**config.mk**
```make
export PLATFORM = asap7
export DESIGN_NAME = fpu_div
export DESIGN_NICKNAME = d
export VERILOG_FILES = /design/src/rtl/fpu_pkg.sv /design/src/rtl/fpu_classify.sv /design/src/rtl/fpu_div.sv
export SDC_FILE = /design/constraint.sdc
export NUM_CORES = 1
export LEC_CHECK = 0
export BUFFER_PORTS_ARGS = -buffer_cell BUFx2_ASAP7_75t_R
export CORE_UTILIZATION = 50
export CORNER = TC
export CTS_CLUSTER_DIAMETER = 20
export CTS_CLUSTER_SIZE = 14
export DETAILED_ROUTE_END_ITERATION = 8
export PLACE_DENSITY = 0.77
export SYNTH_ARGS = -nofsm -noshare
export SYNTH_HDL_FRONTEND = slang
export SYNTH_SLANG_ARGS = --single-unit
```
**constraint.sdc**
```tcl
# times in ps, capacitances in fF
create_clock -name i_clk -period 617 [get_ports i_clk]
set_clock_uncertainty 20 [all_clocks]
set_input_delay 92.55 -clock i_clk [delete_from_list [all_inputs] [get_ports i_clk]]
set_output_delay 92.55 -clock i_clk [all_outputs]
set_load 1 [all_outputs]
```
**src/rtl/fpu_pkg.sv**
```systemverilog
// Shared single-precision constants, flag positions and divider state encoding
// used by the fpu_* datapath blocks.
package fpu_pkg;

    localparam int SIZE_EXP = 8;
    localparam int SIZE_MAN = 23;
    localparam int EXP_BIAS = 127;
    localparam logic [31:0] QNAN = 32'h7fc00000;

    localparam int FLAG_NV = 3;
    localparam int FLAG_DZ = 2;
    localparam int FLAG_OF = 1;
    localparam int FLAG_UF = 0;

    typedef enum logic [1:0] {
        IDLE  = 2'd0,
        DIV   = 2'd1,
        ROUND = 2'd2,
        DONE  = 2'd3
    } div_state_t;

endpackage

```
**src/rtl/fpu_classify.sv**
```systemverilog
// Combinational operand classifier: unpacks one single-precision word and
// tags it as zero (FTZ), infinity or NaN.
module fpu_classify
    import fpu_pkg::*;
(
    input  logic [31:0]         operand,
    output logic                sign,
    output logic [SIZE_EXP-1:0] expo,
    output logic [SIZE_MAN-1:0] man,
    output logic                is_zero,
    output logic                is_inf,
    output logic                is_nan
);

    assign sign    = operand[31];
    assign expo    = operand[30:23];
    assign man     = operand[22:0];
    // Any zero exponent is zero, subnormal mantissas are flushed.
    assign is_zero = (expo == '0);
    assign is_inf  = (expo == '1) && (man == '0);
    assign is_nan  = (expo == '1) && (man != '0);

endmodule

```
**src/rtl/fpu_div.sv**
```systemverilog
// Sequential single-precision divider: radix-2 restoring mantissa division,
// one quotient bit per cycle, round-to-nearest-even, FTZ, canonical NaN.
module fpu_div
    import fpu_pkg::*;
#(
    parameter int SIZE_DATA = 32
) (
    input  logic                 i_clk,
    input  logic                 i_rst,
    input  logic                 i_valid,
    output logic                 o_ready,
    input  logic [SIZE_DATA-1:0] i_32_a,
    input  logic [SIZE_DATA-1:0] i_32_b,
    output logic                 o_valid,
    input  logic                 i_ready,
    output logic [SIZE_DATA-1:0] o_32_div,
    output logic [3:0]           o_flags
);

    logic                a_sign, b_sign;
    logic [SIZE_EXP-1:0] a_exp, b_exp;
    logic [SIZE_MAN-1:0] a_man, b_man;
    logic                a_zero, a_inf, a_nan;
    logic                b_zero, b_inf, b_nan;

    fpu_classify u_class_a (
        .operand (i_32_a),
        .sign    (a_sign),
        .expo    (a_exp),
        .man     (a_man),
        .is_zero (a_zero),
        .is_inf  (a_inf),
        .is_nan  (a_nan)
    );

    fpu_classify u_class_b (
        .operand (i_32_b),
        .sign    (b_sign),
        .expo    (b_exp),
        .man     (b_man),
        .is_zero (b_zero),
        .is_inf  (b_inf),
        .is_nan  (b_nan)
    );

    div_state_t          state, state_nxt;
    logic [4:0]          cnt;
    logic [24:0]         rem;
    logic [23:0]         divisor;
    logic [25:0]         quo;
    logic                sign_q;
    logic signed [9:0]   exp_base;

    logic                accept;
    logic                res_sign;
    logic                special;
    logic [31:0]         spec_res;
    logic [3:0]          spec_flags;
    logic [24:0]         diff;
    logic                q_bit;

    assign o_ready  = (state == IDLE);
    assign accept   = i_valid & o_ready;
    assign res_sign = a_sign ^ b_sign;

    // Special-operand priority: NaN-producing cases first, then inf dividend,
    // then zero divisor, then zero quotient.
    always_comb begin
        special    = 1'b1;
        spec_res   = '0;
        spec_flags = '0;
        if (a_nan || b_nan || (a_zero && b_zero) || (a_inf && b_inf)) begin
            spec_res            = QNAN;
            spec_flags[FLAG_NV] = 1'b1;
        end else if (a_inf) begin
            spec_res = {res_sign, 8'hff, 23'd0};
        end else if (b_zero) begin
            spec_res            = {res_sign, 8'hff, 23'd0};
            spec_flags[FLAG_DZ] = 1'b1;
        end else if (a_zero || b_inf) begin
            spec_res = {res_sign, 31'd0};
        end else begin
            special = 1'b0;
        end
    end

    assign diff  = rem - {1'b0, divisor};
    assign q_bit = (rem >= {1'b0, divisor});

    function automatic logic [35:0] round_rne(
        input logic [25:0]       q,
        input logic              sticky,
        input logic              sgn,
        input logic signed [9:0] eb
    );
        logic [23:0]       sig;
        logic              guard;
        logic              inc;
        logic [24:0]       sum;
        logic signed [9:0] e;
        logic [31:0]       res;
        logic [3:0]        fl;
        if (q[25]) begin
            sig   = q[25:2];
            guard = q[1];
            e     = eb;
        end else begin
            sig   = q[24:1];
            guard = q[0];
            e     = eb - 10'sd1;
        end
        inc = guard & (sticky | sig[0]);
        sum = {1'b0, sig} + {24'd0, inc};
        if (sum[24])
            e = e + 10'sd1;
        fl = '0;
        if (e >= 10'sd255) begin
            res         = {sgn, 8'hff, 23'd0};
            fl[FLAG_OF] = 1'b1;
        end else if (e <= 10'sd0) begin
            res         = {sgn, 31'd0};
            fl[FLAG_UF] = 1'b1;
        end else begin
            res = {sgn, e[7:0], (sum[24] ? sum[23:1] : sum[22:0])};
        end
        return {fl, res};
    endfunction

    always_comb begin
        state_nxt = state;
        case (state)
            IDLE:    if (accept) state_nxt = special ? DONE : DIV;
            DIV:     if (cnt == 5'd0) state_nxt = ROUND;
            ROUND:   state_nxt = DONE;
            DONE:    if (o_valid && i_ready) state_nxt = IDLE;
            default: state_nxt = IDLE;
        endcase
    end

    always_ff @(posedge i_clk) begin
        if (i_rst) begin
            state    <= IDLE;
            cnt      <= '0;
            o_valid  <= 1'b0;
            o_32_div <= '0;
            o_flags  <= '0;
        end else begin
            state <= state_nxt;
            case (state)
                IDLE: begin
                    cnt <= 5'd25;
                    if (accept && special) begin
                        o_32_div <= spec_res;
                        o_flags  <= spec_flags;
                    end
                end
                DIV:   cnt <= cnt - 5'd1;
                ROUND: {o_flags, o_32_div} <= round_rne(quo, (rem != '0), sign_q, exp_base);
                DONE:  o_valid <= ~(o_valid & i_ready);
                default: ;
            endcase
        end
    end

    // Division datapath: operands latched at accept, then one restoring step per DIV cycle.
    always_ff @(posedge i_clk) begin
        if (accept) begin
            rem      <= {1'b0, 1'b1, a_man};
            divisor  <= {1'b1, b_man};
            quo      <= '0;
            sign_q   <= res_sign;
            exp_base <= $signed({2'b00, a_exp}) - $signed({2'b00, b_exp}) + 10'sd127;
        end else if (state == DIV) begin
            rem <= q_bit ? {diff[23:0], 1'b0} : {rem[23:0], 1'b0};
            quo <= {quo[24:0], q_bit};
        end
    end

endmodule

```
==> metrics.txt, run 1 <==
outcome=finished, final reports clean; first-pass GRT wire length=4.40 mm; CTS buffer count=17; Placement Cell Area=142 sq um; WL final=2.77 mm; gr usage total=9.74%; post-CTS setup buffer count=0; fin nets=1240; Iteration-0 DRC Markers=223; most common library cells after synthesis=129 x DFFHQNx1, 122 x INVx1, 96 x AND2x2, 85 x XNOR2x2, 83 x AO21x1; sequential share of the synthesized area=27.9%; Hold Path Class=in2reg; pwr dens=11900 nW/um^2; Tmin final=580 ps; IO Port Bufs=105; Main synth FF type=DFFHQNx1; number of max-cap violations=0; Worst-Skew Late Latency=85 ps; proportion of layout cells with a drive suffix above 1=39.1%; vias in the first global route=9201; fin area=149 sq um; RSZ-0062 raised after global routing=no; Final setup viols=0; mean post-synth cell area=0.123 sq um; Clock Sink Count=129; Yosys cell types=40; Die W=18.4 um; register bit total from synthesis=129; Vias/cell=7.61; largest cells by area after synthesis=DFFHQNx1 28%, XNOR2x2 10%, AND2x2 6.2%; syn nets=1166; type of origin of the critical path=flip-flop; DP Wirelength=2.13 mm; CP arrival=637 ps; Post-synth ARST share=0%; wire per inst=2.13 um; setup TNS=0 ps; Reg area=37.6 sq um; cell row count=60; worst relative slew slack=27.5%; CTS tree=built; IO Pins=106; starting density of the core=50.8%; Yosys warning total=1; vias post-DR=9899; share of the synthesized area in the top cell type=27.9%; cell area after synthesis=135 sq um; cts repair resizes=0; Gate Count Post-Synth=1093; CTS root buffer=BUFx4; pre-CTS setup slack=44.4 ps; Post-CTS Hold Fix Bufs=0; actual slew at the worst max-slew pin=232 ps; First-pass DRT Iterations=6; Final Hold Fails=0; final period utilization=93.9%; critical setup path kind=reg2reg; Bufs on Longest Clock Path=2; core footprint=265 sq um; antenna-violating nets left=0; fill count=1348; H-tree depth=4; multi-input logic area=86.9 sq um; Setup WS post-layout=37.5 ps; clk slew on worst S/H paths=17 ps; peak supply drop=4110 uV; largest net degree at the start of global routing=57; Die ar.=339 sq um; f_max=1730 MHz; CP Max Fanout=16; die span in y=18.4 um; routability cong.=0.577; Setup crit end kind=flip-flop; Slew Viols, Final=0; leak pwr=0.132 uW; WP data required=674 ps; antenna cells=0; dominant cell type by area after synthesis=DFFHQNx1; Area Overhead vs Synth=10.6%; most frequent cell after synthesis=DFFHQNx1; DR DRC count=0; gr ovfl total=0
## worst paths after layout
check,startpoint,end,slack (ps),cells past startpoint
worst max-delay path,quo[25]$_SDFFE_PP0P_,o_32_div[3]$_SDFFE_PP0P_,37,10
worst min register to register,sign_q$_DFFE_PP_,sign_q$_DFFE_PP_,34,1
worst max register to register,quo[25]$_SDFFE_PP0P_,o_32_div[3]$_SDFFE_PP0P_,37,10
worst min-delay path,i_32_b[9],divisor[9]$_DFFE_PP_,9,2
## worst max-delay path, stage by stage, from the launching register on
cell and delay (ps):
DFFHQNx1 83, INVx1 71, AOI211x1 41, AND5x2 47, AND4x1 60, AND3x4 40, XNOR2x2 47, OA211x2 65
NAND2x2 47, OAI22x1 19, AND2x2 25
## power by group
part | switching, uW | leakage (uW) | internal, uW
Clock | 116 | 0.00924 | 191
Combinational | 448 | 0.0936 | 538
Sequential | 107 | 0.0289 | 378
## area by class of cell
cell class	instances	share of cell area, %
clock buffers	23	3.56
flip-flops and latches	129	25.3
well taps	120	2.35
multi-input cells	779	58.3
inverters	122	3.58
repair buffers	118	6.02
clock inverters	9	0.901
## cell usage in the layout (no fill, tap or decap), types with 16 or more instances in the layout
| cell type | instances |
|---|---|
| BUFx2 | 106 |
| MAJx2 | 19 |
| OAI21x1 | 44 |
| INVx1 | 122 |
| XNOR2x2 | 85 |
| AND2x2 | 96 |
| NOR2x1 | 38 |
| OR4x1 | 16 |
| DFFHQNx1 | 129 |
| OR3x1 | 52 |
| OA211x2 | 23 |
| BUFx10 | 17 |
| AO21x1 | 83 |
| AND3x1 | 60 |
| AO221x1 | 27 |
| NAND2x1 | 46 |
| AND4x1 | 16 |
| OA21x2 | 45 |
## flip-flops by register name (all words and copies together) (netlist names)
name	count
quo	26
rem	25
o_32_div	32
cnt	5
sign_q	1
o_flags	4
state	2
o_valid	1
divisor	23
exp_base	10
## through the flow
stage / hold WS [ps] / std cells / util [%] / power [uW]
finish: 8.87 / 1300 / 56.2 / 1780
global route: 5.98 / 1300 / 56.2 / 1830
CTS: 8.45 / 1300 / 56.2 / 1770
detailed placement: 34.5 / 1268 / 53.7 / 1470
global placement: 31.9 / 1268 / 53.7 / 1460
floorplan: 30.4 / 1093 / - / 1380
## per-layer routing
layer	vias to the layer above	global-route usage [%]	wire, um
M1	3946	-	-
M2	5331	22.4	1050
M3	561	20.6	1410
M4	61	2.60	260
M5	0	1.64	50
M6	0	0	0
M7	-	0	0
## kinds of logic (layout without fill, tap and decap cells)
logic type               count (synthesis)  count (layout)  share of synthesized area [%]
AO/OA/AOI/OAI                          288             288                           24.8
flip-flops                             129             129                           27.9
XOR/XNOR                               100             100                           11.9
adder cells (fa/ha/maj)                 24              24                           2.61
AND/OR/NAND/NOR                        367             367                           25.2
buffers and inverters                  185             272                           7.59
Note: power is estimated with default switching activity, not from simulation.
==> inputs of run 2 (changes only) <==
Settings changed: PLACE_DENSITY 0.77 to 0.78.
==> run 2 against run 1 <==
  * Fmax is 0.11% higher
  * Sequential share of layout area down 0.11 points
  * Critical path depth stayed put
  * Sequential cell count stayed put
  * Clock power rose by 6%
  * Die area is the same
  * Combinational power about the same
  * Cell area grew 0.45%
  * Register-to-register slack about the same
  * Worst setup slack improved by 0.64 ps
  * Critical endpoint is now o_32_div[0]$_SDFFE_PP0P_
  * Largest cell class unchanged
  * Largest power group unchanged
==> metrics.txt, run 2 (synthesis results as in run 1) <==
outcome=finished, final reports clean; Tmin final=579 ps; CP Max Fanout=16; type of origin of the critical path=flip-flop; Design Power=1800 uW; Die ar.=339 sq um; Setup WS post-layout=38.1 ps; most common cell after layout, fill and taps aside=DFFHQNx1; sum of buffers and inverters on the critical path=1; gr usage total=9.79%; core footprint=265 sq um; critical setup path kind=reg2reg; Worst-Skew Late Latency=85 ps; final period utilization=93.8%; Die W=18.4 um; actual slew at the worst max-slew pin=224 ps; CP arrival=635 ps; routability cong.=0.567; crit-path leading delay family=simple AND/OR/NAND/NOR gates; Post-CTS Hold Fix Bufs=0; worst relative slew slack=29.9%; cell row count=60; leak pwr=0.133 uW; IO Pins=106; peak supply drop=4060 uV; pwr dens=12000 nW/um^2; die span in y=18.4 um; wire per inst=2.13 um; post-CTS setup buffer count=0; CP cell instances=INVx1 > NAND2x1 > AND5x2 > AND4x1 > AND3x4 > XNOR2x2 > OA211x2 > NAND2x2 > OAI22x1 > AND2x2; H-tree depth=4; RSZ-0062 raised after global routing=no; setup TNS=0 ps; Slew Viols, Final=0; fin nets=1240; Largest regs=o_32_div (32), quo (26), rem (25); cts repair resizes=0; vias in the first global route=9011; CTS tree=built; Max stage delay on crit path=83 ps; Final Hold Fails=0; f_max=1730 MHz; CTS buffer count=17; DR DRC count=0; Largest Register=o_32_div; starting density of the core=50.8%; proportion of layout cells with a drive suffix above 1=39.1%; Final setup viols=0; IO Port Bufs=105; WP data required=673 ps; pre-CTS setup slack=42.4 ps; WL final=2.76 mm; Clock Sink Count=129; Bufs on Longest Clock Path=2; max reg flops=32; First-pass DRT Iterations=5; Iteration-0 DRC Markers=295; largest net degree at the start of global routing=57; DP Wirelength=2.13 mm; commonest cells after routing, fill and taps aside=129 x DFFHQNx1, 122 x INVx1, 106 x BUFx2; Vias/cell=7.58; Crit-path slowest cell=DFFHQNx1; CTS root buffer=BUFx4; number of max-cap violations=0; gr ovfl total=0; first-pass GRT wire length=4.42 mm; antenna-violating nets left=0; Hold Path Class=in2reg; Setup crit end kind=flip-flop; antenna cells=0; clk slew on worst S/H paths=16 ps; Area Overhead vs Synth=11.1%; vias post-DR=9850
[run 2: cell types whose count changed in the layout (fill, tap and decap cells not counted)]
| cell | before | now |
|---|---|---|
| BUFx3 | 11 | 9 |
| BUFx4f | 1 | 0 |
| INVx6 | 3 | 1 |
| BUFx6f | 1 | 4 |
| CKINVDCx5p33 | 1 | 2 |
| BUFx24 | 4 | 5 |
[run 2: worst paths after layout]
kind | from | end | slack [ps] | cells after the start
max | quo[25]$_SDFFE_PP0P_ | o_32_div[0]$_SDFFE_PP0P_ | 38 | 10
min | i_32_b[18] | divisor[18]$_DFFE_PP_ | 11 | 2
max reg2reg | quo[25]$_SDFFE_PP0P_ | o_32_div[0]$_SDFFE_PP0P_ | 38 | 10
min reg2reg | sign_q$_DFFE_PP_ | sign_q$_DFFE_PP_ | 32 | 1
[run 2: per-stage QoR]
stage	utilization (%)	hold WS, ps	instances	cell area, sq um
CTS	56.4	9.02	1300	150
finish	56.4	11.3	1300	150
floorplan	-	30.4	1093	135
detailed placement	53.7	32.0	1268	142
global route	56.4	6.43	1300	150
global placement	53.7	31.3	1268	142
[run 2: cell type report]
| type | instances | area [sq um] |
|---|---|---|
| Timing Repair Buffer | 118 | 9.03 |
| Multi-Input combinational cell | 779 | 86.9 |
| Clock buffer | 24 | 5.83 |
| Sequential cell | 129 | 37.6 |
| Inverter | 122 | 5.34 |
| Tap cell | 120 | 3.50 |
| Clock inverter | 8 | 1.43 |
| Fill cell | 1328 | 115 |
[run 2: power by group]
part           switching (uW)  internal, uW  leakage [uW]  total, uW
combinational             447           538        0.0937        985
clock                     116           210       0.00996        326
sequential                108           378        0.0289        487
[run 2: layer usage]
metal	global-route usage, %	vias to the layer above	routed length [um]
M4	2.69	54	265
M6	0	0	0
M5	1.76	0	55
M3	20.0	550	1360
M7	0	-	0
M2	23.2	5301	1090
M1	-	3945	-
==> inputs of run 3 (changes only) <==
Settings changed: PLACE_DENSITY 0.78 to 0.76.
==> run 3 against run 2 <==
  * First-iteration DRC count fell by 19%
  * Register-to-register slack improved by 12 ps
  * Sequential cell count stayed put
  * Worst hold slack worse by 2.4 ps
  * Critical path depth rose by 4
  * Sequential power barely moved
  * Wire length shrank 2.2%
  * Non-clock buffer count increased by 1
==> metrics.txt, run 3 (synthesis results as in run 1) <==
outcome=finished, final reports clean; largest net degree at the start of global routing=67; WP data required=674 ps; WHS=8.95 ps; gr usage total=9.55%; Die ar.=339 sq um; Die W=18.4 um; Tmin final=567 ps; worst relative slew slack=28.9%; fin nets=1241; pre-CTS setup slack=54.7 ps; Area Overhead vs Synth=9.82%; Largest regs=o_32_div (32), quo (26), rem (25); First-pass DRT Iterations=4; wire per inst=2.08 um; fin area=148 sq um; IO Pins=106; vias in the first global route=9037; DR DRC count=0; CTS tree=built; Reg2Reg Setup Slack=50 ps; Final setup viols=0; IO Port Bufs=105; final period utilization=91.9%; gr ovfl total=0; peak supply drop=4820 uV; antenna cells=0; Clock Sink Count=129; vias post-DR=9832; antenna-violating nets left=0; pwr dens=11700 nW/um^2; DP Wirelength=2.10 mm; Largest Register=o_32_div; Bufs on Longest Clock Path=2; die span in y=18.4 um; proportion of layout cells with a drive suffix above 1=39.1%; f_max=1760 MHz; Vias/cell=7.56; CP arrival=624 ps; most common cell after layout, fill and taps aside=DFFHQNx1; Worst-Skew Late Latency=85 ps; CTS buffer count=17; Post-CTS Hold Fix Bufs=0; commonest cells after routing, fill and taps aside=129 x DFFHQNx1, 122 x INVx1, 105 x BUFx2; routability cong.=0.548; Slew Viols, Final=0; critical setup path kind=reg2reg; Iteration-0 DRC Markers=240; Placement Cell Area=142 sq um; CTS root buffer=BUFx4; setup TNS=0 ps; max reg flops=32; RSZ-0062 raised after global routing=no; H-tree depth=4; number of max-cap violations=0; clk slew on worst S/H paths=17 ps; first-pass GRT wire length=4.32 mm; cell row count=60; starting density of the core=50.8%; Setup WS post-layout=50.0 ps; Final Hold Fails=0; type of origin of the critical path=flip-flop; actual slew at the worst max-slew pin=228 ps; leak pwr=0.130 uW; Hold Path Class=in2reg; cts repair resizes=0; WL final=2.70 mm; post-CTS setup buffer count=0; Setup crit end kind=flip-flop; CP Max Fanout=20; core footprint=265 sq um
-- run 3: changes by cell type in the layout (fill, tap and decap cells not counted) --
| cell | before | now |
|---|---|---|
| BUFx10 | 17 | 16 |
| BUFx2 | 106 | 105 |
| BUFx24 | 5 | 1 |
| BUFx3 | 9 | 13 |
| BUFx6f | 4 | 1 |
| CKINVDCx6p67 | 1 | 0 |
| INVx3 | 3 | 4 |
| INVx5 | 1 | 4 |
| INVx6 | 1 | 2 |
| INVx8 | 0 | 2 |
-- run 3: layout make-up --
| cell class | instances | area, sq um |
|---|---|---|
| Clock buffer | 18 | 3.81 |
| Fill cell | 1355 | 117 |
| Tap cell | 120 | 3.50 |
| Sequential cell | 129 | 37.6 |
| Timing Repair Buffer | 119 | 8.94 |
| Inverter | 122 | 5.34 |
| Multi-Input combinational cell | 779 | 86.9 |
| Clock inverter | 14 | 1.87 |
-- run 3: metrics by stage --
| step | util (%) | instances | total power (uW) |
|---|---|---|---|
| after floorplan | - | 1093 | 1380 |
| after global placement | 53.7 | 1269 | 1460 |
| after detailed placement | 53.7 | 1269 | 1470 |
| after CTS | 55.8 | 1301 | 1730 |
| after global routing | 55.8 | 1301 | 1790 |
| final | 55.8 | 1301 | 1730 |
-- run 3: worst paths after layout --
path	from	end	depth (start not counted)
worst max-delay path	rem[0]$_SDFFCE_PN0P_	rem[13]$_DFFE_PP_	14
worst max register to register	rem[0]$_SDFFCE_PN0P_	rem[13]$_DFFE_PP_	14
worst min-delay path	i_32_b[7]	divisor[7]$_DFFE_PP_	2
worst min register to register	sign_q$_DFFE_PP_	sign_q$_DFFE_PP_	1
-- run 3: power by group --
group / switching, uW / internal [uW] / total (uW)
logic: 447 / 537 / 984
clock network: 120 / 143 / 264
registers: 108 / 378 / 486
-- run 3: worst max-delay path: stages, from the launching register on --
cell and delay [ps]:
DFFHQNx1 69, AND2x2 34, FAx1 20, INVx1 23, FAx1 37, MAJx2 34, OA211x2 28, OA21x2 26
AO221x1 35, AO21x1 28, AND5x1 46, BUFx6f 28, NOR2x1 51, AO221x1 47, OR3x1 30
-- run 3: metal layers --
layer | GRT usage, % | vias to the layer above | wire length (um)
M7 | 0 | - | 0
M6 | 0 | 0 | 0
M5 | 2.04 | 0 | 66
M4 | 2.66 | 58 | 228
M3 | 19.9 | 531 | 1370
M2 | 21.8 | 5296 | 1040
M1 | - | 3947 | -
